File: src/rtl/doorlock_pkg.sv
// Shared definitions for the keypad door lock: state encoding and BCD helpers.
package doorlock_pkg;

    typedef enum logic [2:0] {
        ST_IDLE  = 3'd0,
        ST_ENTRY = 3'd1,
        ST_CHECK = 3'd2,
        ST_OPEN  = 3'd3,
        ST_FAIL  = 3'd4,
        ST_LOCK  = 3'd5
    } state_t;

    localparam logic [3:0] BCD_INVALID = 4'hF;

    function automatic logic [3:0] bcd_nibble(input logic [31:0] code, input logic [2:0] idx);
        return code[{idx, 2'b00} +: 4];
    endfunction

    function automatic logic [3:0] onehot_to_bcd(input logic [9:0] oh);
        logic [3:0] r_val;
        int         n_set;
        r_val = BCD_INVALID;
        n_set = 0;
        for (int i = 0; i < 10; i++) begin
            if (oh[i]) begin
                r_val = 4'(i);
                n_set++;
            end
        end
        if (n_set != 1) begin
            r_val = BCD_INVALID;
        end
        return r_val;
    endfunction

endpackage

File: src/rtl/doorlock_timer.sv
// Shared load/decrement down-counter; expired is high while running and at zero.
module doorlock_timer
    import doorlock_pkg::*;
#(
    parameter int W = 8
) (
    input  logic         clk,
    input  logic         n_rst,
    input  logic         load,
    input  logic [W-1:0] load_val,
    output logic         expired
);

    logic [W-1:0] r_cnt;
    logic         r_run;

    always_ff @(posedge clk) begin
        if (!n_rst) begin
            r_cnt <= '0;
            r_run <= 1'b0;
        end else if (load) begin
            r_cnt <= load_val;
            r_run <= 1'b1;
        end else if (r_run) begin
            if (r_cnt == '0) begin
                r_run <= 1'b0;
            end else begin
                r_cnt <= r_cnt - 1'b1;
            end
        end
    end

    assign expired = r_run && (r_cnt == '0);

endmodule

File: src/rtl/doorlock_ctrl.sv
// Keypad door lock sequencer: code check, timed open window, optional lockout.
// Attempt counting and the lockout state exist only when DOORLOCK_LOCKOUT_EN is defined.
module doorlock_ctrl
    import doorlock_pkg::*;
#(
    parameter int          CODE_LEN     = 4,
    parameter logic [31:0] CODE         = 32'h0000_1297,
    parameter int          OPEN_CYC     = 50_000_000,
    parameter int          LOCK_CYC     = 250_000_000,
    parameter int          ENTRY_TO_CYC = 250_000_000,
    parameter int          MAX_FAIL     = 3
) (
    input  logic       clk,
    input  logic       n_rst,
    input  logic [9:0] bt,
    input  logic       btstar,
    output logic       unlock,
    output logic       lockout,
    output logic       err,
    output logic [3:0] dig_cnt
);

    localparam int T_MAX0 = (OPEN_CYC > LOCK_CYC) ? OPEN_CYC : LOCK_CYC;
    localparam int T_MAX  = (T_MAX0 > ENTRY_TO_CYC) ? T_MAX0 : ENTRY_TO_CYC;
    localparam int TW     = (T_MAX > 1) ? $clog2(T_MAX) : 1;

    // Loading period-1 makes the state last exactly period cycles.
    localparam logic [TW-1:0] LD_OPEN  = TW'(OPEN_CYC - 1);
    localparam logic [TW-1:0] LD_LOCK  = TW'(LOCK_CYC - 1);
    localparam logic [TW-1:0] LD_ENTRY = TW'(ENTRY_TO_CYC - 1);
    localparam logic [3:0]    LEN      = 4'(CODE_LEN);
    localparam logic [3:0]    LEN_SAT  = 4'(CODE_LEN + 1);

    state_t        r_state, w_nxt;
    logic [3:0]    r_dig_cnt, w_dig_nxt;
    logic          r_miss, w_miss_nxt;
    logic          r_unlock, r_err, r_lockout;
    logic          w_load;
    logic [TW-1:0] w_load_val;
    logic          w_expired;
    logic          w_digit;
    logic [3:0]    w_key;
    logic          w_bad;

    function automatic logic [3:0] exp_digit(input logic [3:0] idx);
        logic [3:0] sel;
        sel = LEN - 4'd1 - idx;
        if (idx < LEN) begin
            return bcd_nibble(CODE, sel[2:0]);
        end
        return BCD_INVALID;
    endfunction

    // A star in the same cycle as a digit takes precedence.
    assign w_digit = (bt != 10'd0) && !btstar;
    assign w_key   = onehot_to_bcd(bt);
    assign w_bad   = (w_key == BCD_INVALID) || (w_key != exp_digit(r_dig_cnt)) ||
                     (r_dig_cnt >= LEN);

`ifdef DOORLOCK_LOCKOUT_EN
    localparam int FW = $clog2(MAX_FAIL + 1);
    logic [FW-1:0] r_fail_cnt, w_fail_nxt, w_fail_inc;
    assign w_fail_inc = r_fail_cnt + 1'b1;
`endif

    always_comb begin
        w_nxt      = r_state;
        w_dig_nxt  = r_dig_cnt;
        w_miss_nxt = r_miss;
        w_load     = 1'b0;
        w_load_val = LD_ENTRY;
`ifdef DOORLOCK_LOCKOUT_EN
        w_fail_nxt = r_fail_cnt;
`endif
        case (r_state)
            ST_IDLE: begin
                if (w_digit) begin
                    w_miss_nxt = w_bad;
                    w_dig_nxt  = 4'd1;
                    w_load     = 1'b1;
                    w_nxt      = ST_ENTRY;
                end
            end
            ST_ENTRY: begin
                if (w_expired) begin
                    w_nxt = ST_IDLE;
                end else if (btstar) begin
                    w_nxt = ST_CHECK;
                end else if (w_digit) begin
                    w_miss_nxt = r_miss | w_bad;
                    w_dig_nxt  = (r_dig_cnt >= LEN_SAT) ? LEN_SAT : r_dig_cnt + 4'd1;
                    w_load     = 1'b1;
                end
            end
            ST_CHECK: begin
                if (!r_miss && r_dig_cnt == LEN) begin
                    w_nxt      = ST_OPEN;
                    w_load     = 1'b1;
                    w_load_val = LD_OPEN;
`ifdef DOORLOCK_LOCKOUT_EN
                    w_fail_nxt = '0;
`endif
                end else begin
                    w_nxt = ST_FAIL;
                end
            end
            ST_OPEN: begin
                if (w_expired) begin
                    w_nxt = ST_IDLE;
                end
            end
            ST_FAIL: begin
`ifdef DOORLOCK_LOCKOUT_EN
                w_fail_nxt = w_fail_inc;
                if (w_fail_inc == FW'(MAX_FAIL)) begin
                    w_nxt      = ST_LOCK;
                    w_load     = 1'b1;
                    w_load_val = LD_LOCK;
                end else begin
                    w_nxt = ST_IDLE;
                end
`else
                w_nxt = ST_IDLE;
`endif
            end
`ifdef DOORLOCK_LOCKOUT_EN
            ST_LOCK: begin
                if (w_expired) begin
                    w_nxt      = ST_IDLE;
                    w_fail_nxt = '0;
                end
            end
`endif
            default: begin
                w_nxt = ST_IDLE;
            end
        endcase
        if (w_nxt == ST_IDLE) begin
            w_dig_nxt  = 4'd0;
            w_miss_nxt = 1'b0;
        end
    end

    always_ff @(posedge clk) begin
        if (!n_rst) begin
            r_state   <= ST_IDLE;
            r_dig_cnt <= 4'd0;
            r_miss    <= 1'b0;
            r_unlock  <= 1'b0;
            r_err     <= 1'b0;
        end else begin
            r_state   <= w_nxt;
            r_dig_cnt <= w_dig_nxt;
            r_miss    <= w_miss_nxt;
            r_unlock  <= (w_nxt == ST_OPEN);
            r_err     <= (w_nxt == ST_FAIL);
        end
    end

`ifdef DOORLOCK_LOCKOUT_EN
    always_ff @(posedge clk) begin
        if (!n_rst) begin
            r_fail_cnt <= '0;
            r_lockout  <= 1'b0;
        end else begin
            r_fail_cnt <= w_fail_nxt;
            r_lockout  <= (w_nxt == ST_LOCK);
        end
    end
`else
    assign r_lockout = 1'b0;
`endif

    doorlock_timer #(.W(TW)) u_timer (
        .clk      (clk),
        .n_rst    (n_rst),
        .load     (w_load),
        .load_val (w_load_val),
        .expired  (w_expired)
    );

    assign unlock  = r_unlock;
    assign lockout = r_lockout;
    assign err     = r_err;
    assign dig_cnt = r_dig_cnt;

endmodule

File: config.mk
export PLATFORM = asap7
export DESIGN_NAME = doorlock_ctrl
export DESIGN_NICKNAME = d
export VERILOG_FILES = /design/src/rtl/doorlock_pkg.sv /design/src/rtl/doorlock_timer.sv /design/src/rtl/doorlock_ctrl.sv
export SDC_FILE = /design/constraint.sdc
export NUM_CORES = 1
export LEC_CHECK = 0
export BUFFER_PORTS_ARGS = -buffer_cell BUFx2_ASAP7_75t_R
export CORE_MARGIN = 1
export CORE_UTILIZATION = 65
export CORNER = BC
export DETAILED_ROUTE_END_ITERATION = 12
export HOLD_SLACK_MARGIN = 5.0
export PLACE_DENSITY = 0.87
export SLEW_MARGIN = 40
export SYNTH_ARGS = -nofsm -noshare
export SYNTH_HDL_FRONTEND = slang
export SYNTH_SLANG_ARGS = --single-unit
File: constraint.sdc
# times in ps, capacitances in fF
create_clock -name clk -period 690 [get_ports clk]
set_input_delay 103.5 -clock clk [delete_from_list [all_inputs] [get_ports clk]]
set_output_delay 103.5 -clock clk [all_outputs]
set_load 1 [all_outputs]
Word-level counts from Yosys, hierarchy flattened

Cells that the tools add are included.

Flip-flop bits (word level): 39
Word-level logic and storage cells: 109

Bitwise gates (word level): 2
Reduce and logical (&&, ||, !) cells: 16
Shift-type cells: 1
Equal/unequal tests: 14
$lt $le $gt $ge: 3
Add/sub/neg operators: 12
Multiplexer cells: 54

Operators by type and width:

| kind                                                              | count |
|---|---|
| adder 32 x 2 -> 32 bit, second input constant                     | 9 |
| two-way mux 32 bit                                                | 9 |
| two-way mux 28 bit                                                | 5 |
| two-way mux 4 bit                                                 | 18 |
| inequality test 32 x 2 -> 1 bit, second input constant            | 1 |
| indexed part select 32 x 6 -> 4 bit, first input constant         | 1 |
| logical NOT 28 bit                                                | 1 |
| subtractor 28 x 1 -> 28 bit, second input constant                | 1 |
| two-way mux 3 bit                                                 | 5 |
| two-way mux 1 bit                                                 | 13 |
| one-hot mux 3 bit (4 select lines)                                | 1 |
| nonzero test 10 bit                                               | 1 |
| == test 3 x 2 -> 1 bit, second input constant                     | 3 |
| greater-or-equal comparator 4 x 3 -> 1 bit, second input constant | 2 |
| inequality test 2 bit, second input constant                      | 4 |
| one-hot mux 4 bit (2 select lines)                                | 1 |
| logical NOT 3 bit                                                 | 2 |
| AND reduction 5 bit                                               | 1 |
| adder 4 x 1 -> 4 bit, second input constant                       | 1 |
| == test 4 x 3 -> 1 bit, second input constant                     | 1 |
| == test 4 bit, second input constant                              | 1 |
| < comparator 4 x 3 -> 1 bit, second input constant                | 1 |
| inequality test 4 bit                                             | 1 |
| nonzero test 2 bit                                                | 2 |
| 13 further kinds                                                  | 17 |

Depth between registers and ports, before layout

Gate-level depths: netlist of run 1.

Depth in word-level cells: 29
Mapped depth: 9

By module

From an unflattened synthesis of run 1, not the netlist that was laid out.

Cells, all modules: 378
Area total of the unflattened synthesis: 44.629 µm²

Modules (own cells, without submodules):

| module         | times used | cells an instance | seq. area each (µm²) | area an instance (µm²) |
|---|---|---|---|---|
| doorlock_timer | 1          | 232               | 8.456                | 28.635 |
| doorlock_ctrl  | 1          | 146               | 2.333                | 15.994 |

Least setup slack after synthesis of run 1

OpenSTA, ideal clock, no wires.

Path kind: input to register
Start point: input port bt[4]
End point: register u_timer.r_cnt[26]
Stages on the path: 9
Library setup time: 14.1 ps
Slack: 385.2 ps
Data arrival time: 290.8 ps
Buffers on the path: 1
Cell sequence: OR4x1 -> OA31x2 -> AND3x1 -> AO21x1 -> AO31x2 -> OR2x2 -> BUFx6f -> OA211x2 -> AOI211x1

Word-level cells in the longest chain between the ends: 8
Elaborated cells between the ends (all ways): 10

Ends and longest elaborated chain:

| what                                                                           | line                                     | RTL |
|---|---|---|
| start, declared                                                                | doorlock_ctrl.sv:15                      | `input logic [9:0] bt,` |
| nonzero test 10 bit *                                                          | doorlock_ctrl.sv:55                      | `assign w_digit = (bt != 10'd0) && !btstar;` |
| logical AND 1 bit *                                                            | doorlock_ctrl.sv:55                      |  |
| two-way mux 1 bit *                                                            | doorlock_ctrl.sv:77, doorlock_ctrl.sv:89 |  |
| two-way mux 1 bit                                                              | doorlock_ctrl.sv:87                      | `end else if (btstar) begin` |
| two-way mux 1 bit                                                              | doorlock_ctrl.sv:85                      | `if (w_expired) begin` |
| one-hot mux 1 bit (3 select lines) *                                           | doorlock_ctrl.sv:75                      | `case (r_state)` |
| inequality test 2 x 1 -> 1 bit (no line) or nonzero test 2 bit (tied branches) | n/a                                      |  |
| AND reduction 2 bit (no line)                                                  | n/a                                      |  |
| end signal, assigned                                                           | doorlock_timer.sv:22                     | `r_cnt <= load_val;` |
| end signal, assigned                                                           | doorlock_timer.sv:28                     | `r_cnt <= r_cnt - 1'b1;` |
| end, declared                                                                  | doorlock_timer.sv:14                     | `logic [W-1:0] r_cnt;` |

Every way passes the cells marked *; elsewhere a longest branch is shown, timed or not.
A chain may end at the register's enable or synchronous reset.

Final worst setup path of run 1

Same ends and word-level chain as after synthesis.

==> flow_summary.ini, run 1 <==
[cells_and_area]
area_delta_synth_final_pct = 8.062
diodes = 0
layout_commonest_cell = DFFHQNx1
nets = 287
most-common-layout-cells = DFFHQNx1, OA21x2, INVx1, AND3x1, BUFx2
layout-drive-gt1-share_pct = 39.64
num-fill-cells = 250

[placed_design]
dp_hpwl_um = 395.2
gp_congestion = 0.5518
portBuffers = 17

[logic_synthesis]
yosysWarnings = 1
syn_avg_cell_area_sq_um = 0.1304
yosys-top-cells-area = DFFHQNx1, OA21x2, XNOR2x2
syn_area_sq_um = 34.18
yosysSeqAreaShare_pct = 31.57
synth_top_area_cell = DFFHQNx1
synth_top_cell_area_share_pct = 31.57
synthFlopType = DFFHQNx1
syn_inst = 262
async_flop_share_pct = 0
ys_ff_latch = 37
ys_types = 36

[setup_path]
cp.arrival_ps = 344
r2r_setup_slack_ps = 380
timing.rr.start = u_timer.r_cnt[3]
critical-path-max-stage-delay_ps = 40
r2r_cells = 8
required_ps = 718
end_kind = register
critPathKind = primary input to register
crit_chain = BUFx2, OR4x1, OA31x2, AND3x1, AO21x1, AO31x2, OR2x2, OA211x2, AOI211x1
worstPathMaxFanout = 22
rr_endpoint = u_timer.r_cnt[7]
startpoint = bt[4]
cp-start-kind = primary input
cpMaxStageDelayCell = OR4x1

[floorplanning]
die_y_um = 9.251
num_rows = 26
start_util_pct = 67.79
io-pin-count = 20
die-area_sq_um = 85.58
core-area_sq_um = 50.42
die_w_um = 9.251

[drt]
drtAntennaViolNets = 0
drc = 0
wirelength_um = 560
drt-vias-per-instance = 7.401
vias = 2420
drt_iter0_drc = 58
wire_per_inst_um = 1.713
dr.pass1.iters = 4

[clock_tree]
clock-sinks = 37
cts.clk_slew.worst_paths_ps = 28
cts_made_buffers = 5
cts.path.max_buffers = 2
root_buffer = BUFx2
cts-resized-gates = 0
cts_hold_buf = 0
cts_tree = built
cts_setup_buffers = 0
htreeDepth = 2
clk_latency_ps = 40

[min_path]
hold_class = register to register
hp-start = r_miss
holdPathEnd = r_miss
holdPathStages = 1

[timing]
final_hold_viol_count = 0
setup_viol_count_final = 0
skew_ps = 3.771
slew_headroom_pct = 69.58
fmax_ghz = 3.162
holdWs_ps = 47.06
period_needed_ps = 316.2
slew_viol_final = 0
finalCritPeriodShare_pct = 45.83
fin_setup_tns_ps = 0
rsz0062_at_grt = false
worst_pin_slew_ps = 97.36

[pwr]
p_total_uw = 215.7
power_density_nw_per_um2 = 5842
vdd.ir_drop.worst_mv = 1.627
static-leakage-power_nw = 22.82

[global_routing]
grt_overflow = 0
grt_use_total_pct = 8.286
grt_pass1_wl_um = 939
grt_pass1_vias = 2205
grt_max_degree = 33

[outcome]
status = finished clean

[job]
drv_cap = 0
-- through the flow --
stage               std cells  cell area (sq um)  setup slack (ps)  util, %
floorplan                 263              34.22             385.2        -
global placement          319              35.94             337.7    71.28
detailed placement        319              35.94             334.6    71.28
CTS                       327              36.93             376.1    73.25
global route              327              36.93             368.9    73.25
finish                    327              36.93             373.8    73.25
-- layer usage --
metal  wire (um)  GRT usage (%)  vias up
M1             -              -      973
M2           230          19.08     1295
M3           266          15.90      134
M4            46          2.172       18
M5            17          3.254        0
M6             0              0        0
M7             0              0        -
-- report_power, final --
part	internal, mW	switching [mW]
Sequential	0.0902	0.00894
Clock	0.0333	0.0289
Combinational	0.0291	0.0253
-- worst max path at each step --
| stage | slack (ps) | to |
|---|---|---|
| floorplan | 385 | u_timer.r_cnt[26] |
| global placement | 338 | u_timer.r_cnt[9] |
| detailed placement | 335 | u_timer.r_cnt[9] |
| CTS | 376 | u_timer.r_cnt[26] |
| global route | 369 | u_timer.r_cnt[26] |
| finish | 374 | u_timer.r_cnt[26] |
-- final cells by class --
type | instances | area, sq um | share of cell area, %
inverters | 23 | 1.006 | 2.724
flip-flops and latches | 37 | 10.79 | 29.21
repair buffers | 17 | 1.239 | 3.356
multi-input cells | 188 | 21.30 | 57.68
clock inverters | 1 | 0.07290 | 0.1974
tie cells | 2 | 0.08748 | 0.2369
well taps | 52 | 1.516 | 4.106
clock buffers | 7 | 0.9185 | 2.487
-- synthesized netlist by cell type, types with 2 or more instances --
master,number
AND2x2,12
AND3x1,23
AND4x1,17
AND5x1,4
AND5x2,3
AO21x1,10
AO221x1,3
AOI211x1,5
AOI21x1,8
AOI221x1,2
BUFx2,11
DFFHQNx1,37
INVx1,23
NAND2x1,3
NOR2x1,10
OA211x2,10
OA21x2,29
OAI21x1,4
OR2x2,6
OR3x1,8
OR4x1,4
XNOR2x2,16
-- cells by family (layout without fill, tap and decap cells) --
kind of cell             count (synthesis)  after routing  share of synthesized area [%]
AND/OR/NAND/NOR                         94             94                          27.60
AO/OA/AOI/OAI                           75             75                          25.85
flip-flops                              37             37                          31.57
buffers and inverters                   36             48                          5.973
XOR/XNOR                                18             18                          8.490
adder cells (fa/ha/maj)                  1              1                         0.3840
other                                    1              2                         0.1280
-- sequential cells by signal, summed over array words and instances, names as in the netlist --
name           cells
u_timer.r_cnt     28
r_state            3
dig_cnt            3
r_miss             1
u_timer.r_run      1
unlock             1
-- worst max-delay path: cells and delay by family --
| kind | cells | cell delay [ps] |
|---|---|---|
| compound gates | 5 | 126 |
| buf+inv | 1 | 16 |
| simple gates | 3 | 93 |
(Power assumes the default switching activity.)
==> run 2, diff against run 1 <==
CORE_UTILIZATION = 54   (was 65)
PLACE_DENSITY = 0.77   (was 0.87)
clock period = 280 ps   (was 690 ps; I/O delays follow)
==> flow_summary.ini, run 2 (synthesized netlist as in run 1, its figures left out) <==
[outcome]
status = finished clean

[timing]
final_hold_viol_count = 0
fmax_ghz = 3.713
period_needed_ps = 269.3
worst_pin_slew_ps = 81.89
skew_ps = 4.140
rsz0062_at_grt = false
slew_viol_final = 0
fin_setup_tns_ps = 0
setup_viol_count_final = 0
finalCritPeriodShare_pct = 96.18
slew_headroom_pct = 74.41

[floorplanning]
core-area_sq_um = 61.73
start_util_pct = 55.36
die_y_um = 9.955
die-area_sq_um = 99.10
num_rows = 29
die_w_um = 9.955
io-pin-count = 20

[pwr]
static-leakage-power_nw = 23.90
power_density_nw_per_um2 = 14800
vdd.ir_drop.worst_mv = 3.244
p_total_uw = 563.3

[cells_and_area]
area_delta_synth_final_pct = 11.35
nets = 294
layout_commonest_cell = DFFHQNx1
regMostFlops = u_timer.r_cnt
largest_reg_flops = 28
most-common-layout-cells = DFFHQNx1, OA21x2, INVx1, AND3x1, BUFx2
num-fill-cells = 336
diodes = 0
layout-drive-gt1-share_pct = 41.13

[setup_path]
rr_endpoint = u_timer.r_cnt[26]
timing.rr.start = u_timer.r_cnt[7]
startpoint = u_timer.r_cnt[7]
critical-path-max-stage-delay_ps = 48
required_ps = 309
timing.critical_path.mode_cell = AND5x2
cp-start-kind = register
r2r_cells = 8
critPathBufInv = 1
worstPathMaxFanout = 16
crit_chain = AND5x2, AND5x2, AND5x2, AOI21x1, BUFx4f, OR2x6, OA211x2, AOI211x1
end_kind = register
r2r_setup_slack_ps = 11
critPathKind = register to register
cpMaxStageDelayCell = DFFHQNx1
cp.arrival_ps = 298
crit_family = simple AND/OR/NAND/NOR gates

[min_path]
holdPathStages = 3
hp-start = btstar
hold_class = primary input to register
holdPathEnd = r_state[1]

[clock_tree]
cts_tree = built
cts.clk_slew.worst_paths_ps = 30
cts_made_buffers = 5
root_buffer = BUFx2
clock-sinks = 37
cts.path.max_buffers = 2
clk_latency_ps = 41
htreeDepth = 2

[drt]
drtAntennaViolNets = 0
drc = 0
wire_per_inst_um = 1.665
vias = 2365
drt_iter0_drc = 50
dr.pass1.iters = 4
wirelength_um = 566
drt-vias-per-instance = 6.956

[global_routing]
grt_overflow = 0
grt_max_degree = 33
grt_use_total_pct = 7.143
grt_pass1_vias = 2199
grt_pass1_wl_um = 935

[placed_design]
gp_congestion = 0.5356
portBuffers = 17
dp_hpwl_um = 401.2

[job]
drv_cap = 0
run 2: cell types whose count changed in the layout (fill, tap and decap cells not counted):
cell,delta
BUFx3,+5
OR2x6,+1
BUFx12,+1
INVx6,+1
OR2x2,-1
INVx3,-1
BUFx6f,+1
run 2: where the power goes:
part / switching (mW) / leakage [nW] / total [mW] / internal [mW]
sequential: 0.0199 / 5.95 / 0.242 / 0.222
clock: 0.0772 / 1.00 / 0.177 / 0.0995
combinational: 0.0660 / 16.9 / 0.144 / 0.0784
run 2: layout make-up:
cell class | instances | area (sq um) | share of cell area (%)
clock buffers | 7 | 1.035 | 2.720
clock inverters | 1 | 0.1166 | 0.3065
inverters | 23 | 1.006 | 2.644
multi-input cells | 188 | 21.39 | 56.21
flip-flops and latches | 37 | 10.79 | 28.35
well taps | 58 | 1.691 | 4.444
tie cells | 2 | 0.08748 | 0.2299
repair buffers | 24 | 1.939 | 5.096
run 2: worst register-to-register path, stage by stage (launching register included):
cell and delay [ps]:
DFFHQNx1 48, AND5x2 34, AND5x2 36, AND5x2 39, AOI21x1 12, BUFx4f 22
OR2x6 29, OA211x2 28, AOI211x1 11
run 2: routing by layer:
| metal | track usage (%) | up-vias | wire length [um] |
|---|---|---|---|
| M7 | 0 | - | 0 |
| M6 | 0 | 0 | 0 |
| M5 | 2.373 | 0 | 20 |
| M4 | 1.902 | 22 | 37 |
| M3 | 13.52 | 102 | 260 |
| M2 | 16.92 | 1255 | 247 |
| M1 | - | 986 | - |
run 2: worst max-delay path by stage:
stage	endpoint	slack (ps)	cells past startpoint
after global placement	u_timer.r_cnt[26]	10	8
after global routing	u_timer.r_cnt[26]	2	8
after CTS	u_timer.r_cnt[26]	0.9	8
after detailed placement	u_timer.r_cnt[26]	8	8
final	u_timer.r_cnt[26]	11	8
after floorplan	u_timer.r_cnt[7]	11	8
run 2: per-stage QoR:
step	hold WS [ps]	instance area (sq um)	cells	worst slack, ps	utilization (%)
final	32.56	38.05	340	10.70	61.64
after global routing	31.15	38.05	340	1.952	61.64
after CTS	31.06	37.85	339	0.9117	61.31
after detailed placement	46.12	36.70	331	7.512	59.45
after global placement	45.65	36.70	331	9.809	59.45
after floorplan	43.34	34.22	263	10.87	-
run 2: what timing repair did:
item | 4_1_cts | 5_1_grt
setup buffers | 0 | 1
resized for setup | 0 | 2
hold buffers | 0 | 0
setup endpoints to repair | 0 | 1
==> run 3, diff against run 2 <==
ABC_AREA = 1   (was default)
CORE_UTILIZATION = 55   (was 54)
PLACE_DENSITY = 0.78   (was 0.77)
==> flow_summary.ini, run 3 <==
[min_path]
hold_class = primary input to register
holdPathStages = 4
hp-start = btstar

[clock_tree]
cts_hold_buf = 0
cts_setup_buffers = 0
root_buffer = BUFx2
cts.path.max_buffers = 2
clk_latency_ps = 39
cts_tree = built
clock-sinks = 37
cts.clk_slew.worst_paths_ps = 26
htreeDepth = 2
cts-resized-gates = 0
cts_made_buffers = 5

[floorplanning]
die_y_um = 10.88
start_util_pct = 56.73
die-area_sq_um = 118.4
die_w_um = 10.88
num_rows = 32
core-area_sq_um = 76.52
io-pin-count = 20

[cells_and_area]
most-common-layout-cells = NAND2x1, NOR2x1, INVx1
largest_reg_flops = 28
num-fill-cells = 411
regMostFlops = u_timer.r_cnt
layout-drive-gt1-share_pct = 23.27
nets = 403
area_delta_synth_final_pct = 8.598
diodes = 0
fin_cells = 455
final_util_pct = 61.60

[logic_synthesis]
syn_area_sq_um = 43.41
ys_ff_latch = 37
synth_top_cell_area_share_pct = 24.86
syn_inst = 368
synthFlopType = DFFHQNx1
yosysWarnings = 1
yosysSeqAreaShare_pct = 24.86
synthTopCellsByCount = NAND2x1, NOR2x1, INVx1
yosys-top-cells-area = DFFHQNx1, NAND2x1, NOR2x1
async_flop_share_pct = 0
ys_types = 29
synth_top_area_cell = DFFHQNx1
syn_avg_cell_area_sq_um = 0.1179

[global_routing]
grt_max_degree = 20
grt_use_total_pct = 7.323
grt_pass1_wl_um = 1162
grt_overflow = 0
grt_pass1_vias = 2755

[setup_path]
critPathKind = register to register
critical-path-max-stage-delay_ps = 52
required_ps = 309
cpMaxStageDelayCell = DFFHQNx1
worstPathMaxFanout = 7
crit_chain = NAND2x2, NOR2x2, NAND2x2, INVx3, NAND2x2, NOR3x2, AOI21x1, AOI21x1, BUFx3, NAND2x1, NAND2x1, AOI21x1
cp-start-kind = register
r2r_cells = 12
cp.arrival_ps = 288
startpoint = u_timer.r_cnt[16]
timing.rr.start = u_timer.r_cnt[16]
end_kind = register

[pwr]
p_total_uw = 629.9
vdd.ir_drop.worst_mv = 3.033
static-leakage-power_nw = 28.35
power_density_nw_per_um2 = 13360

[timing]
fin_setup_tns_ps = 0
slew_headroom_pct = 74.35
skew_ps = 3.419
period_needed_ps = 259.2
fmax_ghz = 3.858
final_hold_viol_count = 0
rsz0062_at_grt = false
worst_pin_slew_ps = 82.09
holdWs_ps = 33.14
finalCritPeriodShare_pct = 92.57
setup_viol_count_final = 0
slew_viol_final = 0

[job]
drv_cap = 0

[drt]
wire_per_inst_um = 1.495
drtAntennaViolNets = 0
vias = 2788
wirelength_um = 680
dr.pass1.iters = 3
drc = 0
drt_iter0_drc = 35
drt-vias-per-instance = 6.127

[placed_design]
dp_hpwl_um = 547.1
dpl.cell_count = 447
gp_congestion = 0.5477
portBuffers = 17

[outcome]
status = finished clean
==> run 3: cell count changes after synthesis, moves of 10 or more <==
cell     previous run  this run
AOI21x1             8        33
INVx1              23        50
NAND2x1             3        53
AND4x1             17         2
XNOR2x2            16         5
NAND3x1             0        12
OAI21x1             4        30
XOR2x2              1        14
OA21x2             29         8
NOR2x1             10        53
OA211x2            10         0
==> run 3: metrics by stage <==
step | instance area, sq um | setup WS, ps
after floorplan | 43.45 | 41.21
after global placement | 46.31 | 24.12
after detailed placement | 46.31 | 22.07
after CTS | 47.14 | 20.94
after global routing | 47.14 | 11.03
final | 47.14 | 20.80
==> run 3: cell type report <==
class / instances / area, sq um / area share (%)
Clock buffer: 8 / 0.8311 / 1.763
Tie cell: 2 / 0.08748 / 0.1856
Sequential cell: 37 / 10.79 / 22.89
Multi-Input combinational cell: 266 / 29.29 / 62.14
Timing Repair Buffer: 23 / 1.764 / 3.743
Tap cell: 64 / 1.866 / 3.959
Inverter: 55 / 2.508 / 5.320
==> run 3: logic make-up (layout without fill, tap and decap cells) <==
family                    after synthesis  count (layout)  share of synthesized area [%]
and+or+nand+nor                       168             168                          40.04
AOI/OAI and AO/OA                      79              79                          20.42
buffers and inverters                  64              86                          7.558
DFF                                    37              37                          24.86
xor gates and xnor gates               19              19                          7.020
other                                   1               2                         0.1008
==> run 3: worst paths after layout <==
path | to | slack, ps
setup / recovery | u_timer.r_cnt[19] | 21
hold / removal | r_state[0] | 33
setup reg to reg | u_timer.r_cnt[19] | 21
hold reg to reg | u_timer.r_cnt[4] | 48
==> run 3: critical path: cells and delay by family (launching register included) <==
family | cells | cell delay (ps)
buffers and inverters | 2 | 36
AO/OA/AOI/OAI | 3 | 55
AND/OR/NAND/NOR | 7 | 103
flip-flops | 1 | 52
==> run 3: metal layers <==
metal | vias to the layer above | GRT usage [%] | routed length [um]
M1 | 1202 | - | -
M2 | 1491 | 15.96 | 275
M3 | 81 | 15.64 | 350
M4 | 14 | 2.140 | 41
M5 | 0 | 1.528 | 13
M6 | 0 | 0 | 0
M7 | - | 0 | 0
==> run 3: power by group <==
group | internal (mW) | switching (mW)
logic | 0.0959 | 0.150
clock network | 0.0654 | 0.0694
registers | 0.227 | 0.0220
